--- src/rtl/divider_pkg.sv ---
// Shared definitions for the restoring divider.
//   DIVIDEND_W_DEF / DIVISOR_W_DEF : default operand widths
//   state_t                        : controller states
//   cnt_width()                    : iteration-counter width for a dividend width
//   CNT_W                          : counter width at the default dividend width
package divider_pkg;

   localparam int DIVIDEND_W_DEF = 32;
   localparam int DIVISOR_W_DEF  = 16;

   typedef enum logic [1:0] {
      IDLE = 2'd0,
      CALC = 2'd1,
      DONE = 2'd2
   } state_t;

   function automatic int cnt_width(input int w);
      return $clog2(w) + 1;
   endfunction

   localparam int CNT_W = cnt_width(DIVIDEND_W_DEF);

endpackage

--- src/rtl/divider_step.sv ---
// One restoring-division iteration (purely combinational).
//   rem       : current partial remainder (DIVISOR_W+1 bits)
//   dvd_bit   : next dividend bit, MSB first
//   divisor   : divisor
//   rem_next  : partial remainder after this step
//   q_bit     : quotient bit produced by this step
module divider_step #(
   parameter int DIVISOR_W = 16
) (
   input  logic [DIVISOR_W:0]   rem,
   input  logic                 dvd_bit,
   input  logic [DIVISOR_W-1:0] divisor,
   output logic [DIVISOR_W:0]   rem_next,
   output logic                 q_bit
);

   // One extra bit of headroom so the shifted value never wraps before compare.
   logic [DIVISOR_W+1:0] shifted;
   logic [DIVISOR_W+1:0] divisor_ext;

   assign shifted     = {rem, dvd_bit};
   assign divisor_ext = {2'b00, divisor};
   assign q_bit       = (shifted >= divisor_ext);
   // The restored value is always below the divisor, so it fits DIVISOR_W+1 bits.
   assign rem_next    = (DIVISOR_W+1)'(q_bit ? shifted - divisor_ext : shifted);

endmodule

--- src/rtl/divider.sv ---
// Sequential unsigned restoring divider with valid/ready handshakes.
//   clk, reset (async, active-low)
//   in_valid / in_ready / dividend / divisor           : operand channel
//   out_valid / out_ready / quotient / remainder /
//   div_by_zero                                        : result channel
//
// state | meaning
// IDLE  | waiting for an operand pair, in_ready = 1
// CALC  | one restoring step per cycle (single cycle for a zero divisor)
// DONE  | result presented, out_valid = 1 until out_ready
module divider
   import divider_pkg::*;
#(
   parameter int DIVIDEND_W = DIVIDEND_W_DEF,
   parameter int DIVISOR_W  = DIVISOR_W_DEF
) (
   input  logic                  clk,
   input  logic                  reset,
   input  logic                  in_valid,
   output logic                  in_ready,
   input  logic [DIVIDEND_W-1:0] dividend,
   input  logic [DIVISOR_W-1:0]  divisor,
   output logic                  out_valid,
   input  logic                  out_ready,
   output logic [DIVIDEND_W-1:0] quotient,
   output logic [DIVISOR_W-1:0]  remainder,
   output logic                  div_by_zero
);

   localparam int CW = cnt_width(DIVIDEND_W);

   state_t                state, state_next;
   logic [DIVIDEND_W-1:0] dvd_q;    // dividend bits shift out the top, quotient bits in the bottom
   logic [DIVISOR_W-1:0]  dvs_q;
   logic [DIVISOR_W:0]    rem_q;
   logic [CW-1:0]         cnt_q;
   logic [DIVISOR_W:0]    rem_next;
   logic                  q_bit;
   logic                  dvs_zero;
   logic                  last_step;

   divider_step #(.DIVISOR_W(DIVISOR_W)) u_step (
      .rem      (rem_q),
      .dvd_bit  (dvd_q[DIVIDEND_W-1]),
      .divisor  (dvs_q),
      .rem_next (rem_next),
      .q_bit    (q_bit)
   );

   assign dvs_zero  = (dvs_q == '0);
   // A zero divisor spends one CALC cycle so out_valid rises on the first edge after accept.
   assign last_step = dvs_zero || (cnt_q == CW'(DIVIDEND_W - 1));

   always_ff @(posedge clk or negedge reset) begin
      if (!reset) state <= IDLE;
      else        state <= state_next;
   end

   always_comb begin
      state_next = state;
      case (state)
         IDLE:    if (in_valid)  state_next = CALC;
         CALC:    if (last_step) state_next = DONE;
         DONE:    if (out_ready) state_next = IDLE;
         default:                state_next = IDLE;
      endcase
   end

   always_comb begin
      in_ready  = (state == IDLE);
      out_valid = (state == DONE);
   end

   always_ff @(posedge clk or negedge reset) begin
      if (!reset) begin
         dvd_q       <= '0;
         dvs_q       <= '0;
         rem_q       <= '0;
         cnt_q       <= '0;
         quotient    <= '0;
         remainder   <= '0;
         div_by_zero <= 1'b0;
      end else begin
         case (state)
            IDLE: begin
               if (in_valid) begin
                  dvd_q <= dividend;
                  dvs_q <= divisor;
                  rem_q <= '0;
                  cnt_q <= '0;
               end
            end
            CALC: begin
               if (dvs_zero) begin
                  quotient    <= '1;
                  remainder   <= dvd_q[DIVISOR_W-1:0];
                  div_by_zero <= 1'b1;
               end else begin
                  rem_q <= rem_next;
                  dvd_q <= {dvd_q[DIVIDEND_W-2:0], q_bit};
                  cnt_q <= cnt_q + 1'b1;
                  if (last_step) begin
                     quotient    <= {dvd_q[DIVIDEND_W-2:0], q_bit};
                     remainder   <= rem_next[DIVISOR_W-1:0];
                     div_by_zero <= 1'b0;
                  end
               end
            end
            default: ;
         endcase
      end
   end

endmodule
--- config.mk ---
export PLATFORM = asap7
export DESIGN_NAME = divider
export DESIGN_NICKNAME = d
export VERILOG_FILES = /design/src/rtl/divider_pkg.sv /design/src/rtl/divider_step.sv /design/src/rtl/divider.sv
export SDC_FILE = /design/constraint.sdc
export NUM_CORES = 1
export LEC_CHECK = 0
export BUFFER_PORTS_ARGS = -buffer_cell BUFx2_ASAP7_75t_R
export CAP_MARGIN = 20
export CORE_ASPECT_RATIO = 1.5
export CORE_MARGIN = 1.5
export CORE_UTILIZATION = 59
export CORNER = BC
export CTS_CLUSTER_DIAMETER = 50
export DETAILED_ROUTE_END_ITERATION = 10
export GPL_ROUTABILITY_DRIVEN = 0
export GPL_TIMING_DRIVEN = 1
export PLACE_DENSITY_LB_ADDON = 0.3
export REMOVE_ABC_BUFFERS = 1
export SLEW_MARGIN = 20
export SYNTH_ARGS = -nofsm -noshare
export SYNTH_HDL_FRONTEND = slang
export SYNTH_SLANG_ARGS = --single-unit
--- constraint.sdc ---
# times in ps, capacitances in fF
create_clock -name clk -period 300 [get_ports clk]
set_input_delay 45 -clock clk [delete_from_list [all_inputs] [get_ports clk]]
set_output_delay 45 -clock clk [all_outputs]
set_load 2 [all_outputs]
==> results of run 1 <==
## metrics by stage
step | worst slack [ps] | TNS, ps
finish | 8.21 | 0
CTS | 5.08 | 0
detailed placement | 11.0 | 0
global placement | 17.6 | 0
floorplan | -229 | -12521
global route | 2.88 | 0
## critical path, cell delays in order, from the launching register on
cell	delay, ps
DFFASRHQNx1_ASAP7_75t_R	52
BUFx3_ASAP7_75t_R	20
AND4x1_ASAP7_75t_R	22
AND5x1_ASAP7_75t_R	37
NAND2x2_ASAP7_75t_R	19
AO21x2_ASAP7_75t_R	49
BUFx3_ASAP7_75t_R	45
AOI22x1_ASAP7_75t_R	17
## layer usage
layer | GRT usage (%) | share of wire, % | vias to the layer above
M7 | 0 | 0 | -
M6 | 0 | 0 | 0
M5 | 2.61 | 3.0 | 0
M4 | 2.34 | 9.6 | 77
M3 | 24.6 | 56 | 567
M2 | 20.7 | 31 | 4294
M1 | - | - | 2827
## cell type report
cell class / count / area [µm²] / area share (%)
timing repair buffer: 148 / 11.5 / 9.07
clock buffer: 18 / 3.44 / 2.72
sequential: 122 / 46.2 / 36.5
multi-input combinational: 461 / 51.4 / 40.6
tap: 118 / 3.44 / 2.72
inverter: 77 / 3.37 / 2.66
tie: 122 / 5.34 / 4.21
clock inverter: 14 / 1.97 / 1.55
## repair_timing
action | CTS | global route
hold endpoints to repair | 22 | 2
gates resized for setup | 0 | 2
endpoints found under the setup margin | 0 | 4
hold buffers | 17 | 2
## power breakdown
part           internal [W]  switching (W)  leakage [nW]  total (W)
Sequential         0.000995       0.000342          13.6    0.00134
Clock              0.000352       0.000305          4.29   0.000657
Combinational       0.00146        0.00134          45.9    0.00281
Total               0.00281        0.00199          63.8    0.00480
## cells in the final DEF, fill, tap and decap left out, drive strengths merged
cell type  synthesis  routed
OR4                3       3
OR3               12      12
NAND2             43      43
NOR3               1       1
AND2              27      27
AO31               3       3
TIEHI              1     122
OR2               13      13
CKINVDC            0       3
OAI21             10      10
NOR2              24      24
BUF               41     166
AO221              3       3
AO22               7       7
AND4              10      10
AOI21             50      50
AOI221             1       1
FA                 1       1
OA21              49      49
AND5               5       5
OA211             40      40
XNOR2             25      25
XOR2               6       6
INV               77      88
MAJ                2       2
OA221              1       1
AND3              18      18
AOI211             1       1
OAI22             11      11
DFFASRHQN        122     122
AO21              55      55
AO32               8       8
AOI22             32      32
## synth_stat cells (all sizes together)
library cell and number:
XOR2 6, OR4 3, OR2 13, OAI21 10, AOI21 50, XNOR2 25, BUF 41, AND4 10
NOR2 24, OA21 49, AND3 18, DFFASRHQN 122, NAND2 43, NOR3 1, AND2 27, AO32 8
OA211 40, AO22 7, FA 1, AOI211 1, OA221 1, AO221 3, AOI22 32, TIEHI 1
AO31 3, INV 77, AOI221 1, OR3 12, OAI22 11, MAJ 2, AO21 55, AND5 5
## worst min-delay path by stage
stage                 startpoint            to  slack, ps
detailed placement  quotient[25]  quotient[25]         39
floorplan                  reset      cnt_q[0]         28
finish                divisor[0]      dvs_q[0]          5
global placement    quotient[29]  quotient[29]         38
global route          divisor[0]      dvs_q[0]          4
CTS                    out_ready      state[1]        0.1
## state kept, by name, indices dropped and copies added (netlist names)
signal	flops
quotient	32
cnt_q	6
dvs_q	16
state	2
rem_q	17
dvd_q	32
remainder	16
div_by_zero	1
## kinds of logic (layout without fill, tap and decap cells)
| logic type | Yosys count | count (layout) | synth area share, % |
|---|---|---|---|
| compound gates | 271 | 271 | 30.1 |
| simple gates | 156 | 156 | 13.8 |
| flops | 122 | 122 | 44.4 |
| buf+inv | 118 | 257 | 6.43 |
| xor+xnor | 31 | 31 | 4.83 |
| fa+ha+maj | 3 | 3 | 0.448 |
| other cells | 1 | 122 | 0.0420 |
==> flow_metrics.env, run 1 <==
export IMPL_critical_path_source_type="flop"
export IMPL_report_power_total_w=0.00480
export IMPL_timing_rr_start="dvs_q[1]"
export IMPL_port_buffer_count=102
export IMPL_grt_util_all_layers_pct=10.4
export IMPL_routed_via_count=7765
export IMPL_largest_net_degree_at_the_start_of_global_routing=66
export IMPL_core_um2=172
export IMPL_static_leakage_power_nw=63.8
export IMPL_clockRootBuffer="BUFx4_ASAP7_75t_R"
export IMPL_detail_route_wl_per_cell_um=2.13
export IMPL_layout_filler_cells=844
export IMPL_post_route_util_pct=73.6
export IMPL_worst_reg2reg_endpoint="quotient[23]"
export IMPL_synthCells=702
export IMPL_io_pins=103
export IMPL_run_status="complete, no violations"
export IMPL_finalHoldViolations=0
export IMPL_min_period_over_period_pct=97.3
export IMPL_maximum_capacitance_violations=0
export IMPL_tritoncts="done"
export IMPL_finalClockSkew_ps=5.55
export IMPL_initial_core_util_pct=60.6
export IMPL_wl_m2_um=711
export IMPL_diodes=0
export IMPL_cp_required_ps=345
export IMPL_dr_wl_m4_um=222
export IMPL_area_added_between_synthesis_and_finish_pct=21.5
export IMPL_timing_reg2reg_worst_path_depth=7
export IMPL_timing_hold_worst_class="input pin to flop"
export IMPL_nets=1002
export IMPL_crit_path_end="quotient[23]"
export IMPL_hold_slack_ps=5.44
export IMPL_final_instance_area_um2=127
export IMPL_ys_warnings_count=1
export IMPL_clkLatencyLatePin_ps=63
export IMPL_timing_worst_setup_path_type="flop to flop"
export IMPL_yosys_area_top_type="DFFASRHQNx1_ASAP7_75t_R"
export IMPL_dpl_cell_area_um2=120
export IMPL_r2r_setup_slack_ps=8
export IMPL_dieArea_um2=267
export IMPL_critPathArrivalTime_ps=337
export IMPL_global_route_wire_length_before_repair_mm=3.69
export IMPL_routed_wl_mm=2.30
export IMPL_layout_cells_non_filler=1080
export IMPL_cts_reportedPaths_clkPinSlew_ps=14
export IMPL_summed_instance_area_of_the_synthesized_netlist_um2=104
export IMPL_slew_headroom_pct=52.6
export IMPL_synthDominantCellAreaShare_pct=44.4
export IMPL_dp_final_hpwl_mm=1.71
export IMPL_cts_htree_levels=4
export IMPL_maximum_fanout_along_the_worst_path=25
export IMPL_cts_num_sinks=122
export IMPL_cts_post_setup_buffers_inserted=0
export IMPL_ant_nets=0
export IMPL_die_width_um=13.9
export IMPL_synth_sequential_area_ratio_pct=44.4
export IMPL_max_freq_mhz=3430
export IMPL_fin_crit_ps=292
export IMPL_firstDrtPassIters=4
export IMPL_max_slew_worst_pin_slew_ps=152
export IMPL_tritoncts_num_buffers=17
export IMPL_critical_path_endpoint_type="flop"
export IMPL_crit_path_start="dvs_q[1]"
export IMPL_core_rowCount=59
export IMPL_drt_initial_drc_count=189
export IMPL_drive_gt1_share_pct=36.4
export IMPL_ys_seq_elements=122
export IMPL_globalRouteOverflowTotal=0
export IMPL_cts_max_path_buffers=2
export IMPL_rsz0062_at_grt="false"
export IMPL_netlist_top_cells_area="DFFASRHQNx1_ASAP7_75t_R (44%), AOI21x1_ASAP7_75t_R (5.6%), OA21x2_ASAP7_75t_R (4.8%)"
export IMPL_place_detailed_instances=1029
export IMPL_chipHeight_um=19.3
export IMPL_hold_path_depth=3
export IMPL_first_global_vias=7264
export IMPL_setup_violations=0
export IMPL_vdd_ir_drop_worst_uv=14500
export IMPL_wl_m3_mm=1.30
export IMPL_synth_cell_types=41
export IMPL_fin_max_slew_vios=0
export IMPL_via_cell_ratio=7.19
export IMPL_remaining_drc_errors=0
export IMPL_post_synth_cell_area_avg_um2=0.148
export IMPL_power_density_cell_area_mw_per_mm2=37900
Power figures use the tool's default switching activity.
==> inputs of run 2 (changes only) <==
--- a/config.mk
+++ b/config.mk
@@ -5,14 +5,14 @@
 export SDC_FILE = /design/constraint.sdc
 export NUM_CORES = 1
 export LEC_CHECK = 0
-export BUFFER_PORTS_ARGS = -buffer_cell BUFx2_ASAP7_75t_R
 export CAP_MARGIN = 20
 export CORE_ASPECT_RATIO = 1.5
 export CORE_MARGIN = 1.5
-export CORE_UTILIZATION = 59
+export CORE_UTILIZATION = 60
 export CORNER = BC
 export CTS_CLUSTER_DIAMETER = 50
 export DETAILED_ROUTE_END_ITERATION = 10
+export DONT_BUFFER_PORTS = 1
 export GPL_ROUTABILITY_DRIVEN = 0
 export GPL_TIMING_DRIVEN = 1
 export PLACE_DENSITY_LB_ADDON = 0.3
==> run 2 against run 1 <==
The run now ends with negative hold slack unresolved. Sequential power about the same. Maximum frequency grew 2.9%. Via count is 1.6% lower. Critical path depth grew 1. Clock skew shrank 0.85 ps. Sequential share of layout area rose by 1.5 points. Register-to-register slack better by 8 ps. Final cell count decreased by 6.3%. Utilization down 2.6 points. Critical endpoint is now remainder[11]. Highest routed layer unchanged.
==> flow_metrics.env, run 2 (same netlist as run 1, synthesis figures left out) <==
export IMPL_run_status="finished with violations"
export IMPL_violations_in_the_final_reports="negative hold slack"
export IMPL_slew_headroom_pct=39.3
export IMPL_timing_reg2reg_worst_path_depth=8
export IMPL_tritoncts="done"
export IMPL_place_detailed_instances=921
export IMPL_finalClockSkew_ps=4.70
export IMPL_max_freq_mhz=3530
export IMPL_firstDrtPassIters=4
export IMPL_timing_hold_worst_class="input pin to asynchronous set/reset pin"
export IMPL_diodes=0
export IMPL_initial_core_util_pct=60.9
export IMPL_layer_with_the_highest_usage_after_global_routing="M3"
export IMPL_fin_crit_ps=284
export IMPL_globalRoutem4Util_pct=2.36
export IMPL_rsz0062_at_grt="false"
export IMPL_routed_via_count=7643
export IMPL_layout_setup_ws_ps=16.4
export IMPL_m3_usage_pct=23.7
export IMPL_largest_net_degree_at_the_start_of_global_routing=123
export IMPL_cts_reportedPaths_clkPinSlew_ps=12
export IMPL_final_instance_area_um2=122
export IMPL_worst_reg2reg_endpoint="remainder[11]"
export IMPL_cp_required_ps=346
export IMPL_clkLatencyLatePin_ps=62
export IMPL_drive_gt1_share_pct=31.4
export IMPL_min_period_over_period_pct=94.5
export IMPL_timing_rr_start="dvs_q[11]"
export IMPL_first_global_vias=7043
export IMPL_final_cell_mix="DFFASRHQNx1_ASAP7_75t_R (122), TIEHIx1_ASAP7_75t_R (122), INVx1_ASAP7_75t_R (77)"
export IMPL_postCtsHoldBufs=49
export IMPL_r2r_setup_slack_ps=16
export IMPL_clockRootBuffer="BUFx4_ASAP7_75t_R"
export IMPL_dpl_cell_area_um2=112
export IMPL_biggestRegsByFlops="dvd_q x32, quotient x32, rem_q x17"
export IMPL_timing_worst_setup_path_type="flop to flop"
export IMPL_core_um2=171
export IMPL_routed_wl_mm=2.28
export IMPL_cts_max_path_buffers=2
export IMPL_finalHoldViolations=3
export IMPL_grt_util_all_layers_pct=10.4
export IMPL_pre_cts_ws_ps=24.0
export IMPL_tritoncts_num_buffers=17
export IMPL_io_pins=103
export IMPL_vdd_ir_drop_worst_uv=14400
export IMPL_cts_num_sinks=122
export IMPL_dp_final_hpwl_mm=1.66
export IMPL_power_density_cell_area_mw_per_mm2=39200
export IMPL_crit_path_end="remainder[11]"
export IMPL_detail_route_wl_per_cell_um=2.25
export IMPL_critPathArrivalTime_ps=329
export IMPL_setup_violations=0
export IMPL_via_cell_ratio=7.55
export IMPL_ant_nets=0
export IMPL_cts_post_setup_buffers_inserted=0
export IMPL_globalRouteOverflowTotal=0
export IMPL_critical_path_source_type="flop"
export IMPL_area_added_between_synthesis_and_finish_pct=16.7
export IMPL_maximum_fanout_along_the_worst_path=12
export IMPL_static_leakage_power_nw=60.4
export IMPL_maximum_capacitance_violations=0
export IMPL_grt_use_m2_pct=21.6
export IMPL_drt_initial_drc_count=211
export IMPL_remaining_drc_errors=0
export IMPL_dieArea_um2=263
export IMPL_core_rowCount=59
export IMPL_chipHeight_um=19.1
export IMPL_fin_max_slew_vios=0
export IMPL_port_buffer_count=0
export IMPL_crit_path_start="dvs_q[11]"
export IMPL_nets=934
export IMPL_critical_path_endpoint_type="flop"
export IMPL_layout_cells_non_filler=1012
export IMPL_cts_htree_levels=4
export IMPL_hold_slack_ps=-2.87
export IMPL_max_slew_worst_pin_slew_ps=194
export IMPL_global_route_wire_length_before_repair_mm=3.63
export IMPL_die_width_um=13.8
## run 2: final cells by class
| class | count | area, µm² |
|---|---|---|
| inverters | 77 | 3.37 |
| multi-input cells | 461 | 51.3 |
| tie cells | 122 | 5.34 |
| clock buffers | 21 | 4.18 |
| well taps | 118 | 3.44 |
| fillers | 793 | 49.5 |
| repair buffers | 80 | 6.53 |
| flip-flops and latches | 122 | 46.2 |
| clock inverters | 11 | 1.22 |
## run 2: how the worst min path moves through the flow
stage / end / slack, ps / from
detailed placement: dvs_q[13] / 36 / reset
finish: quotient[25] / -3 / reset
CTS: dvd_q[30] / 0.08 / dividend[30]
global placement: quotient[13] / 36 / reset
global route: state[1] / 0.08 / out_ready
floorplan: cnt_q[0] / 28 / reset
## run 2: critical path, cell delays in order, from the launching register on
cell	delay, ps
DFFASRHQNx1_ASAP7_75t_R	56
XNOR2x2_ASAP7_75t_R	37
AND4x2_ASAP7_75t_R	32
AND2x4_ASAP7_75t_R	18
AND3x4_ASAP7_75t_R	21
OAI21x1_ASAP7_75t_R	12
NAND2x1_ASAP7_75t_R	39
AND3x1_ASAP7_75t_R	31
OA21x2_ASAP7_75t_R	18
## run 2: through the flow
stage / total power [W] / hold slack, ps / setup TNS [ps] / util, %
floorplan: 0.00369 / 28.1 / -12521 / -
global placement: 0.00393 / 36.0 / 0 / 65.3
detailed placement: 0.00398 / 36.0 / 0 / 65.3
CTS: 0.00475 / 0.0787 / 0 / 70.6
global route: 0.00491 / 0.0839 / 0 / 71.1
finish: 0.00477 / -2.87 / 0 / 71.1
## run 2: where the power goes
| group | switching [W] | internal [W] | total (W) | leakage [nW] |
|---|---|---|---|---|
| sequential | 0.000358 | 0.000996 | 0.00135 | 13.6 |
| clock | 0.000288 | 0.000412 | 0.000701 | 4.75 |
| combinational | 0.00131 | 0.00140 | 0.00272 | 42.1 |
| total | 0.00196 | 0.00281 | 0.00477 | 60.4 |
## run 2: metal layers
metal  routed length, µm  part of all wire [%]
M2                   725                    32
M3                  1270                    56
M4                   216                   9.5
M5                    69                   3.0
M6                     0                     0
M7                     0                     0
==> inputs of run 3 (changes only) <==
--- a/config.mk
+++ b/config.mk
@@ -5,6 +5,7 @@
 export SDC_FILE = /design/constraint.sdc
 export NUM_CORES = 1
 export LEC_CHECK = 0
+export ABC_AREA = 1
 export CAP_MARGIN = 20
 export CORE_ASPECT_RATIO = 1.5
 export CORE_MARGIN = 1.5
==> run 3 against run 2 <==
Area after synthesis grew 11%. Final cell count grew 15%. Highest routed layer unchanged. Setup slack gained 7.2 ps. Largest cell class unchanged. Count of clock-buffer cells in the layout grew 8. Total power grew 13%. Combinational power grew 27%. The run now ends clean. Via count grew 4.6%. Sequential power shrank 11%. Critical endpoint is now remainder[12]. Die area grew 8.9%.
==> flow_metrics.env, run 3 <==
export IMPL_critPathBufInv=1
export IMPL_cts_max_path_buffers=2
export IMPL_tritoncts_num_buffers=17
export IMPL_report_power_total_w=0.00540
export IMPL_timing_reg2reg_worst_path_depth=12
export IMPL_vdd_ir_drop_worst_uv=21400
export IMPL_cts_reportedPaths_clkPinSlew_ps=11
export IMPL_dieArea_um2=287
export IMPL_largest_net_degree_at_the_start_of_global_routing=123
export IMPL_dr_wl_m4_um=261
export IMPL_postCtsHoldBufs=68
export IMPL_synth_most_common_cell="NOR2x1_ASAP7_75t_R"
export IMPL_core_rowCount=62
export IMPL_slew_headroom_pct=47.8
export IMPL_slowest_delay_ps=65
export IMPL_summed_instance_area_of_the_synthesized_netlist_um2=116
export IMPL_synthCells=841
export IMPL_layout_filler_cells=956
export IMPL_nets=1078
export IMPL_worst_reg2reg_endpoint="remainder[12]"
export IMPL_most_common_library_cell_in_the_layout_ignoring_fill_and_taps="NOR2x1_ASAP7_75t_R"
export IMPL_tritoncts="done"
export IMPL_diodes=0
export IMPL_crit_path_start="dvs_q[3]"
export IMPL_wl_m2_um=724
export IMPL_layout_setup_ws_ps=23.5
export IMPL_critPathMostFrequentCell="NOR2x1_ASAP7_75t_R"
export IMPL_timing_critical_path_cells="XOR2x2 -> NOR2x1 -> NAND2x1 -> NOR2x1 -> NAND2x2 -> NAND2x2 -> AOI21x1 -> BUFx6f -> NAND2x1 -> OAI21x1 -> NOR2x1 -> OAI21x1"
export IMPL_dpl_cell_area_um2=122
export IMPL_critical_path_endpoint_type="flop"
export IMPL_drive_gt1_share_pct=21.3
export IMPL_synth_common_cells="NOR2x1_ASAP7_75t_R (132), DFFASRHQNx1_ASAP7_75t_R (122), INVx1_ASAP7_75t_R (110), AO21x1_ASAP7_75t_R (107), NAND2x1_ASAP7_75t_R (74)"
export IMPL_dp_final_hpwl_mm=1.72
export IMPL_ant_nets=0
export IMPL_grt_util_all_layers_pct=9.99
export IMPL_io_pins=103
export IMPL_final_cell_mix="NOR2x1_ASAP7_75t_R (132), DFFASRHQNx1_ASAP7_75t_R (122), TIEHIx1_ASAP7_75t_R (122)"
export IMPL_synth_sequential_area_ratio_pct=40.0
export IMPL_yosys_area_top_type="DFFASRHQNx1_ASAP7_75t_R"
export IMPL_routed_top_layer="M5"
export IMPL_max_slew_worst_pin_slew_ps=167
export IMPL_ys_warnings_count=1
export IMPL_globalRouteOverflowTotal=0
export IMPL_drt_initial_drc_count=202
export IMPL_static_leakage_power_nw=66.4
export IMPL_chipHeight_um=20.0
export IMPL_remaining_drc_errors=0
export IMPL_initial_core_util_pct=61.2
export IMPL_synth_cell_types=33
export IMPL_biggestRegsByFlops="dvd_q x32, quotient x32, rem_q x17"
export IMPL_crit_path_end="remainder[12]"
export IMPL_clockRootBuffer="BUFx4_ASAP7_75t_R"
export IMPL_rsz0062_at_grt="false"
export IMPL_wl_m3_mm=1.29
export IMPL_final_instance_area_um2=133
export IMPL_max_freq_mhz=3620
export IMPL_critPathArrivalTime_ps=323
export IMPL_netlist_top_cells_area="DFFASRHQNx1_ASAP7_75t_R (40%), NOR2x1_ASAP7_75t_R (10%), AO21x1_ASAP7_75t_R (8.1%)"
export IMPL_hold_path_depth=3
export IMPL_run_status="complete, no violations"
export IMPL_cts_post_setup_buffers_inserted=0
export IMPL_synthDominantCellAreaShare_pct=40.0
export IMPL_detail_route_wl_per_cell_um=2.04
export IMPL_yosys_most_used_dff="DFFASRHQNx1_ASAP7_75t_R"
export IMPL_cts_htree_levels=4
export IMPL_via_cell_ratio=6.88
export IMPL_fin_crit_ps=276
export IMPL_first_global_vias=7539
export IMPL_timing_hold_worst_class="input pin to flop"
export IMPL_die_width_um=14.3
export IMPL_r2r_setup_slack_ps=24
export IMPL_area_added_between_synthesis_and_finish_pct=15.2
export IMPL_worst_path_stages=12
export IMPL_maximum_fanout_along_the_worst_path=19
export IMPL_power_density_cell_area_mw_per_mm2=40500
export IMPL_port_buffer_count=0
export IMPL_ys_seq_elements=122
export IMPL_core_um2=189
export IMPL_critical_path_source_type="flop"
export IMPL_global_route_wire_length_before_repair_mm=3.75
export IMPL_setup_violations=0
export IMPL_clkLatencyLatePin_ps=63
export IMPL_cts_num_sinks=122
export IMPL_post_route_util_pct=70.5
export IMPL_finalHoldViolations=0
export IMPL_timing_worst_setup_path_type="flop to flop"
export IMPL_maximum_capacitance_violations=0
export IMPL_min_period_over_period_pct=92.2
export IMPL_firstDrtPassIters=4
export IMPL_timing_rr_start="dvs_q[3]"
export IMPL_pre_cts_ws_ps=29.1
export IMPL_routed_via_count=7993
export IMPL_fin_max_slew_vios=0
export IMPL_post_synth_cell_area_avg_um2=0.138
export IMPL_cp_slowest_cell="DFFASRHQNx1_ASAP7_75t_R"
export IMPL_critical_path_top_delay_family="simple AND/OR/NAND/NOR gates"
export IMPL_cp_required_ps=346
export IMPL_finalClockSkew_ps=4.56
export IMPL_synthArstFlopShare_pct=100
export IMPL_routed_wl_mm=2.37
==> run 3: cell types whose count changed in the layout (fill, tap and decap cells not counted), moves of 30 or more <==
cell,before,now
OA21x2_ASAP7_75t_R,49,4
NOR2x1_ASAP7_75t_R,24,132
OAI21x1_ASAP7_75t_R,10,40
INVx1_ASAP7_75t_R,77,108
AOI22x1_ASAP7_75t_R,32,0
OA211x2_ASAP7_75t_R,40,0
NAND2x1_ASAP7_75t_R,41,74
AO21x1_ASAP7_75t_R,54,107
==> run 3: tightest hold or removal path, delay by kind of cell <==
| kind | cells | cell delay, ps |
|---|---|---|
| AO/OA/AOI/OAI | 2 | 27 |
| buffers and inverters | 1 | 11 |
==> run 3: worst min-delay path by stage <==
stage / start / end / slack [ps]
finish: dividend[23] / dvd_q[23] / 8
global route: divisor[2] / dvs_q[2] / 5
CTS: divisor[4] / dvs_q[4] / 5
detailed placement: reset / quotient[20] / 36
global placement: reset / dvd_q[14] / 36
floorplan: reset / cnt_q[0] / 28
==> run 3: power breakdown <==
group	switching [W]	internal [W]
sequential	0.000273	0.000923
clock	0.000251	0.000496
combinational	0.00198	0.00148
total	0.00250	0.00290
==> run 3: logic make-up (layout without fill, tap and decap cells) <==
family	count (synthesis)	after routing	synth area share, %
AOI/OAI and AO/OA	246	246	23.4
other	1	122	0.0378
xor gates and xnor gates	37	37	5.13
DFF	122	122	40.0
adders and majority gates	1	1	0.176
buffers and inverters	167	243	8.96
and+or+nand+nor	267	267	22.4
==> run 3: final cells by class <==
class                      instances  area (µm²)  area share [%]
clock buffer                      29        5.39            4.05
clock inverter                     3       0.233           0.175
inverter                         112        4.96            3.72
multi-input combinational        551        59.0            44.3
sequential                       122        46.2            34.7
tap                              124        3.62            2.71
tie                              122        5.34            4.00
timing repair buffer              99        8.46            6.35
==> run 3: per-stage QoR <==
step	setup TNS [ps]	std cells	hold slack, ps
finish	0	1162	7.75
global route	0	1162	5.00
CTS	0	1160	5.45
detailed placement	0	1060	36.3
global placement	0	1060	36.0
floorplan	-20249	907	28.1
==> run 3: layer usage <==
metal | vias up | GRT usage [%]
M1 | 2968 | -
M6 | 0 | 0
M7 | - | 0
M5 | 0 | 3.05
M2 | 4342 | 19.7
M4 | 92 | 3.25
M3 | 591 | 22.4
